<file path="config.mk">
export PLATFORM = ihp-sg13g2
export DESIGN_NAME = semaforo_ctrl
export DESIGN_NICKNAME = d
export VERILOG_FILES = /design/src/rtl/semaforo_pkg.sv /design/src/rtl/semaforo_ctrl_tick_prescaler.sv /design/src/rtl/semaforo_ctrl.sv
export SDC_FILE = /design/constraint.sdc
export NUM_CORES = 1
export LEC_CHECK = 0
export BUFFER_PORTS_ARGS = -buffer_cell sg13g2_buf_2
export CORE_MARGIN = 20
export CORE_UTILIZATION = 50
export CTS_CLUSTER_DIAMETER = 40
export DETAILED_ROUTE_END_ITERATION = 16
export PLACE_DENSITY = 0.85
export RECOVER_POWER = 25
export SETUP_SLACK_MARGIN = 0.3
export SLEW_MARGIN = 20
export SYNTH_ARGS = -nofsm -noshare
export SYNTH_HDL_FRONTEND = slang
export SYNTH_SLANG_ARGS = --single-unit
</file>
<file path="constraint.sdc">
create_clock -name clk -period 1.4 [get_ports clk]
set_input_delay 0.14 -clock clk [delete_from_list [all_inputs] [get_ports clk]]
set_output_delay 0.14 -clock clk [all_outputs]
set_load 0.01 [all_outputs]
</file>
<file path="src/rtl/semaforo_pkg.sv">
// Shared types and constants for the four-way traffic-light sequencer.
// Light i occupies bits [3i+2:3i] = {red, yellow, green}.
package semaforo_pkg;

   typedef enum logic [2:0] {
      ALL_RED_A = 3'd0,
      NS_GREEN  = 3'd1,
      NS_YELLOW = 3'd2,
      ALL_RED_B = 3'd3,
      EW_GREEN  = 3'd4,
      EW_YELLOW = 3'd5,
      FLASH     = 3'd6
   } state_t;

   localparam int unsigned GRN_OFS  = 0;
   localparam int unsigned YEL_OFS  = 1;
   localparam int unsigned RED_OFS  = 2;
   localparam int unsigned NS_LIGHT_A = 0;
   localparam int unsigned NS_LIGHT_B = 2;
   localparam int unsigned EW_LIGHT_A = 1;
   localparam int unsigned EW_LIGHT_B = 3;

   localparam logic [11:0] ALL_RED  = 12'h924;
   localparam logic [11:0] NS_GRN   = 12'h861;
   localparam logic [11:0] NS_YEL   = 12'h8A2;
   localparam logic [11:0] EW_GRN   = 12'h30C;
   localparam logic [11:0] EW_YEL   = 12'h514;
   localparam logic [11:0] FLASH_ON = 12'h492;

   function automatic logic [11:0] pattern(input state_t s);
      case (s)
         NS_GREEN:  return NS_GRN;
         NS_YELLOW: return NS_YEL;
         EW_GREEN:  return EW_GRN;
         EW_YELLOW: return EW_YEL;
         FLASH:     return FLASH_ON;
         default:   return ALL_RED;
      endcase
   endfunction

endpackage

</file>
<file path="src/rtl/semaforo_ctrl_tick_prescaler.sv">
// Divides clk down to a one-cycle tick every TICK_DIV enabled cycles.
module tick_prescaler #(
   parameter int unsigned TICK_DIV = 50_000_000
) (
   input  logic clk,
   input  logic rst,
   input  logic en,
   output logic tick
);

   localparam int unsigned PW = (TICK_DIV > 2) ? $clog2(TICK_DIV) : 1;
   localparam logic [PW-1:0] LAST = PW'(TICK_DIV - 1);

   logic [PW-1:0] cnt;

   always_ff @(posedge clk) begin
      if (rst) begin
         cnt <= '0;
      end else if (en) begin
         if (cnt == LAST) cnt <= '0;
         else             cnt <= cnt + 1'b1;
      end
   end

   assign tick = en && (cnt == LAST);

endmodule

</file>
<file path="src/rtl/semaforo_ctrl.sv">
// Traffic-light phase sequencer: tick timer, pedestrian latch, night flash
// and registered light/phase outputs with a phase_start trigger strobe.
module semaforo_ctrl
   import semaforo_pkg::*;
#(
   parameter int unsigned TICK_DIV  = 50_000_000,
   parameter int unsigned GREEN_T   = 20,
   parameter int unsigned YELLOW_T  = 3,
   parameter int unsigned ALLRED_T  = 2,
   parameter int unsigned MIN_GREEN = 5
) (
   input  logic        clk,
   input  logic        rst,
   input  logic        en,
   input  logic        ped_req,
   input  logic        night_mode,
   output logic [11:0] semaforos,
   output logic [2:0]  phase,
   output logic        phase_start
);

   localparam int unsigned MAX_GY = (GREEN_T > YELLOW_T) ? GREEN_T : YELLOW_T;
   localparam int unsigned MAX_T  = (MAX_GY > ALLRED_T) ? MAX_GY : ALLRED_T;
   localparam int unsigned TW     = (MAX_T > 2) ? $clog2(MAX_T) : 1;

   state_t        state;
   state_t        nxt;
   logic [TW-1:0] timer;
   logic [TW-1:0] last_cnt;
   logic          ped_pend;
   logic          flash_on;
   logic          tick;
   logic          green;
   logic          cut;
   logic          advance;

   tick_prescaler #(.TICK_DIV(TICK_DIV)) u_presc (
      .clk  (clk),
      .rst  (rst),
      .en   (en),
      .tick (tick)
   );

   always_comb begin
      last_cnt = '0;
      nxt      = ALL_RED_A;
      case (state)
         ALL_RED_A: begin last_cnt = TW'(ALLRED_T - 1); nxt = NS_GREEN;  end
         NS_GREEN:  begin last_cnt = TW'(GREEN_T - 1);  nxt = NS_YELLOW; end
         NS_YELLOW: begin last_cnt = TW'(YELLOW_T - 1); nxt = ALL_RED_B; end
         ALL_RED_B: begin last_cnt = TW'(ALLRED_T - 1); nxt = EW_GREEN;  end
         EW_GREEN:  begin last_cnt = TW'(GREEN_T - 1);  nxt = EW_YELLOW; end
         EW_YELLOW: begin last_cnt = TW'(YELLOW_T - 1); nxt = ALL_RED_A; end
         default:   begin last_cnt = '0;                nxt = ALL_RED_A; end
      endcase
   end

   assign green   = (state == NS_GREEN) || (state == EW_GREEN);
   assign cut     = green && ped_pend && (timer >= TW'(MIN_GREEN - 1));
   assign advance = (timer == last_cnt) || cut;

   // Entry into an all-red clears the pending request; a request on that same
   // cycle is still captured so it is not lost.
   always_ff @(posedge clk) begin
      if (rst) begin
         state       <= ALL_RED_A;
         timer       <= '0;
         ped_pend    <= 1'b0;
         flash_on    <= 1'b0;
         semaforos   <= ALL_RED;
         phase_start <= 1'b0;
      end else if (!en) begin
         phase_start <= 1'b0;
      end else begin
         phase_start <= 1'b0;
         ped_pend    <= ped_pend | ped_req;
         if (tick) begin
            if (night_mode) begin
               state       <= FLASH;
               timer       <= '0;
               phase_start <= 1'b1;
               if (state == FLASH) begin
                  flash_on  <= !flash_on;
                  semaforos <= flash_on ? '0 : FLASH_ON;
               end else begin
                  flash_on  <= 1'b1;
                  semaforos <= FLASH_ON;
               end
            end else if (state == FLASH) begin
               state       <= ALL_RED_A;
               timer       <= '0;
               phase_start <= 1'b1;
               flash_on    <= 1'b0;
               semaforos   <= ALL_RED;
               ped_pend    <= ped_req;
            end else if (advance) begin
               state       <= nxt;
               timer       <= '0;
               phase_start <= 1'b1;
               semaforos   <= pattern(nxt);
               if (nxt == ALL_RED_A || nxt == ALL_RED_B) ped_pend <= ped_req;
            end else begin
               timer <= timer + 1'b1;
            end
         end
      end
   end

   assign phase = state;

endmodule

</file>
==> results.toml, run 1 <==
[outcome]
violations = "setup timing"
status = "finished, violations left"

[sta]
setup_violations = 15
period_needed_ps = 1630
setup_tns_ps = -1640
hold_violations = 0
timing.hold.ws_ps = 71.3
slew_headroom_pct = 90.5
final-max-slew-violation-count = 0
rsz0062_at_grt = "yes"
period_share_pct = 116
fmax_mhz = 615
fin_ws_ps = -226
drv_fanout = 0
tightestPinTransition_ps = 238
skew_ps = 6.86

[final_layout]
antenna_cells = 0
layout.nets = 423
fin_util_pct = 68.8
layout.cells.non_filler = 423
areaGrowthSynthToFinish_pct = 32.7
drive_gt1_share_pct = 20.8
design_area_um2 = 5810

[critical_path]
critical_path.max_stage_delay_ps = 220
path_max_fanout = 6
required_ps = 1500
worstPathCellList = "nor2b_2 > buf_1 > mux2_2 > a21oi_1 > nor4_2 > o21ai_1 > buf_2 > or4_2 > a21oi_1"
timing_worst_setup_path_type = "flop to flop"
cpMostUsedCell = "a21oi_1"
crit_slowest_cell = "dfrbpq_2"
cp-start-kind = "flop"
setup.worst_path.end_class = "flop"
arrival_ps = 1730

[power_and_ir_drop]
internal_power_w = 0.00198
ir_drop_v = 0.00516
power_frac_comb_pct = 5.4
switchingPower_w = 0.000384
power_leakage_nw = 205
p_clk_share_pct = 23.8
swShare_pct = 16.3
seqPwrFrac_pct = 70.8
p_per_area_nw_per_um2 = 406

[die]
tap_cells = 0
start_util_pct = 51.9
die_area_um2 = 17900
die_h_um = 134
ios = 21
fp.coreArea_um2 = 8450
rows = 24
fp.dieW_um = 134

[hold_path]
hold_class = "primary input to flop"

[synth]
ys_warn_count = 1
ys_top_cells_by_count = "43 x dfrbpq_1, 38 x nor2_1, 17 x nand2_1"
ys_top_cells_by_area = "dfrbpq_1 48%, nor2_1 6.3%, xor2_1 5.0%"
ys_dominant_reg_cell = "dfrbpq_1"
synth_most_common_cell = "dfrbpq_1"
postSynthAreaPerCell_um2 = 16.6
ys_ff_latch = 43
synth_top_cell_by_area = "dfrbpq_1"
synthCells = 264
synth-seq-area-share_pct = 48.1
synth_top_cell_area_share_pct = 48.1
synth.distinct_cells = 39
synth_area_um2 = 4380

[clock_network]
clock_path_buffers = 2
clk_pin_slew_ps = 50
clk_latency_ps = 230
cts_root_buf = "buf_4"
cts_hold_buf = 0
cts-buffers-inserted = 9
cts_tree = "done"
htree_levels = 3
cts_sinks = 43

[drt]
dr.pass1.iters = 4
avgRoutedWirePerCell_um = 22.5
route.metal4.wl_um = 1080
metal3_length_um = 3370
metal2Wirelength_um = 5060
vias = 2435
viasPerCell = 5.76
drt_iter0_markers = 222
routed_wl_um = 9510
ant_nets = 0
drc = 0

[placement]
io_buffer_count = 20
dpl_cell_area_um2 = 5120
dp_cells = 368
gp_congestion = 0.492
dp_hpwl_um = 5950

[global_routing]
grt_first_pass_wirelength_um = 14300
grt_usage_pct = 7.19
antenna_found_initial = 0
grt_pass1_vias = 2322
grt_max_degree = 9
grt.overflow.total = 0

[job]
max_cap_viol_count = 0
-- cell usage in the layout, fill, tap and decap left out, types with 4 or more instances in the layout --
cell / instances
buf_1: 87
tiehi: 43
dfrbpq_1: 39
nor2_1: 31
buf_2: 25
inv_1: 17
xor2_1: 15
nand3_1: 13
nand2_1: 12
xnor2_1: 12
o21ai_1: 12
buf_4: 10
nor2_2: 8
a21oi_1: 8
nor3_2: 8
nor3_1: 7
buf_8: 7
nand4_1: 6
a221oi_1: 5
or4_1: 5
nand2_2: 5
nand2b_1: 4
nor4_2: 4
and2_1: 4
dfrbpq_2: 4
-- sequential cells by signal, summed over array words and instances, names as in the netlist --
signal,cells
flash_on,1
u_presc.cnt,26
ped_pend,1
timer,5
phase,3
phase_start,1
semaforos,6
-- metal layers --
layer	GRT usage, %	vias up	share of wire [%]
Metal1	-	1214	-
Metal2	21.1	1085	53
Metal5	0	-	0
Metal4	0.805	0	11
Metal3	8.66	136	35
-- layout make-up --
cell class	count	area, um2
fill	365	2630
timing repair buffer	118	1020
clock inverter	5	27.2
inverter	13	76.2
tie	43	312
clock buffer	11	145
multi-input combinational	190	2120
sequential	43	2110
-- cells by family (layout without fill, tap and decap cells) --
| group | Yosys count | in the layout | share of synthesized area [%] |
|---|---|---|---|
| other cells | 1 | 43 | 0.166 |
| compound gates | 33 | 33 | 7.78 |
| buf+inv | 30 | 147 | 6.71 |
| simple gates | 127 | 127 | 27.0 |
| xor+xnor | 27 | 27 | 8.94 |
| flops | 43 | 43 | 48.1 |
| mux | 3 | 3 | 1.33 |
-- critical path: cells and delay by family, from the launching register on --
family	cells	cell delay (ps)
AOI/OAI and AO/OA	3	370
and+or+nand+nor	3	540
buffers and inverters	2	260
DFF	1	220
muxes	1	110
-- metrics by stage --
| step | total power (W) | setup WS (ps) |
|---|---|---|
| 2_1_floorplan | 0.00178 | -1.38 |
| 3_3_place_gp | 0.00179 | -13.5 |
| 3_5_place_dp | 0.00180 | -117 |
| 4_1_cts | 0.00234 | -60.6 |
| 5_1_grt | 0.00242 | -312 |
| 6_report | 0.00236 | -226 |
-- power groups by stage --
stage                     Combinational (W)  Clock (W)  Sequential, W
after CTS                          0.000108   0.000562        0.00167
after detailed placement           0.000100          0        0.00170
after floorplan                   0.0000881          0        0.00170
after global routing               0.000137   0.000617        0.00167
final                              0.000127   0.000562        0.00167
after global placement            0.0000975          0        0.00169
-- worst paths after layout --
kind / slack (ps) / start / endpoint / depth (start not counted)
max: -230 / phase[0] / semaforos[9] / 9
min: 70 / rst / ped_pend / 2
max reg2reg: -230 / phase[0] / semaforos[9] / 9
min reg2reg: 310 / ped_pend / ped_pend / 2
-- timing repair --
item,CTS,global route
setup endpoints to repair,33,38
setup buffers,29,10
gates cloned,0,0
gates resized for setup,28,15
pin swaps,19,21
Note: power is estimated with default switching activity, not from simulation.
==> run 2: changes to the inputs <==
- CORE_UTILIZATION: 50 -> 56
- PLACE_DENSITY: 0.85 -> 0.89
- clock period: 1.4 -> 1.85 ns (I/O delays scaled with it)
==> results.toml, run 2 (same netlist as run 1, synthesis figures left out) <==
[sta]
timing.hold.ws_ps = 99.8
period_needed_ps = 1580
slew_headroom_pct = 89.6
tightestPinTransition_ps = 262
fmax_mhz = 632
period_share_pct = 85.5
setup_violations = 0
hold_violations = 0
final-max-slew-violation-count = 0
rsz0062_at_grt = "yes"
drv_fanout = 0
setup_tns_ps = 0
skew_ps = 4.92

[final_layout]
seq_area_um2 = 2120
antenna_cells = 0
final_common_cell = "buf_1"
layout_common_cells = "52 x buf_1, 43 x tiehi, 37 x nor2_1, 37 x dfrbpq_1"
multi_input_area_um2 = 2000
largest_reg_flops = 26
largest_register = "u_presc.cnt"
layout.nets = 372
design_area_um2 = 5190
reg_top3 = "u_presc.cnt: 26 flops, semaforos: 6 flops, timer: 5 flops"
fin_util_pct = 71.1
n_fill_cell = 337
areaGrowthSynthToFinish_pct = 18.6
drive_gt1_share_pct = 14.1

[clock_network]
clk_latency_ps = 230
cts_sinks = 43
cts_hold_buf = 0
clk_pin_slew_ps = 50
cts-buffers-inserted = 9
cts_root_buf = "buf_4"
cts_tree = "done"
htree_levels = 3
clock_path_buffers = 2

[critical_path]
cp-start-kind = "flop"
timing_worst_setup_path_type = "flop to flop"
required_ps = 1960
setup.worst_path.end_class = "flop"
path_max_fanout = 8
r2r_setup_slack_ps = 270
arrival_ps = 1690

[drt]
metal3_length_um = 3050
ant_nets = 0
vias = 2086
routed_wl_um = 7580
top_layer = "Metal5"
route.metal4.wl_um = 445
drt_iter0_markers = 150
drc = 0
dr.pass1.iters = 6
viasPerCell = 5.64
metal2Wirelength_um = 4080
avgRoutedWirePerCell_um = 20.5

[job]
max_cap_viol_count = 0

[die]
ios = 21
start_util_pct = 60.0
die_h_um = 128
rows = 22
die_area_um2 = 16500
fp.coreArea_um2 = 7300
tap_cells = 0
fp.dieW_um = 128

[placement]
dpl_cell_area_um2 = 4760
dp_hpwl_um = 5220
gp_congestion = 0.464
io_buffer_count = 20

[global_routing]
grt.overflow.total = 0
antenna_found_initial = 0
grt_first_pass_wirelength_um = 11600
grt_usage_pct = 6.43
grt_max_degree = 9
grt_pass1_vias = 1961

[power_and_ir_drop]
power_leakage_nw = 158
ir_drop_v = 0.00185
finalPower_w = 0.00175
p_per_area_nw_per_um2 = 338

[outcome]
status = "completed"

[hold_path]
hold_class = "primary input to flop"
## run 2: layout make-up
| type | instances | area share (%) |
|---|---|---|
| multi-input cells | 190 | 38.5 |
| inverters | 13 | 1.50 |
| repair buffers | 67 | 10.2 |
| clock inverters | 5 | 0.524 |
| tie cells | 43 | 6.01 |
| clock buffers | 9 | 2.51 |
| flip-flops and latches | 43 | 40.8 |
## run 2: per-layer routing
metal / global-route usage, % / vias up
Metal1: - / 1097
Metal2: 17.3 / 908
Metal3: 9.42 / 79
Metal4: 0 / 2
Metal5: 0 / -
## run 2: final timing paths
| path | startpoint | to | depth (start not counted) |
|---|---|---|---|
| max | phase[1] | semaforos[6] | 8 |
| min reg2reg | u_presc.cnt[20] | u_presc.cnt[20] | 2 |
| min | rst | u_presc.cnt[16] | 2 |
| max reg2reg | phase[1] | semaforos[6] | 8 |
## run 2: timing repair
| item | in CTS | in global routing |
|---|---|---|
| endpoints found under the setup margin | 8 | 22 |
| gates resized for setup | 4 | 18 |
| setup buffers | 6 | 26 |
| pin swaps | 3 | 12 |
## run 2: worst max-delay path, stage by stage (launching register included)
cell	delay [ps]
dfrbpq_1	300
nor2b_2	180
mux2_1	100
a221oi_1	120
nor4_2	210
o21ai_1	130
buf_2	140
or4_2	220
a21oi_2	70
## run 2: report_power, final
group	switching [W]	total, W	internal [W]
clock	0.000212	0.000399	0.000187
combinational	0.0000497	0.0000854	0.0000357
sequential	0.00000906	0.00127	0.00126
total	0.000271	0.00175	0.00148
## run 2: per-stage QoR
step	setup WS (ps)	cells
3_3_place_gp	270	324
2_1_floorplan	398	306
6_report	268	370
5_1_grt	167	370
3_5_place_dp	195	324
4_1_cts	294	344
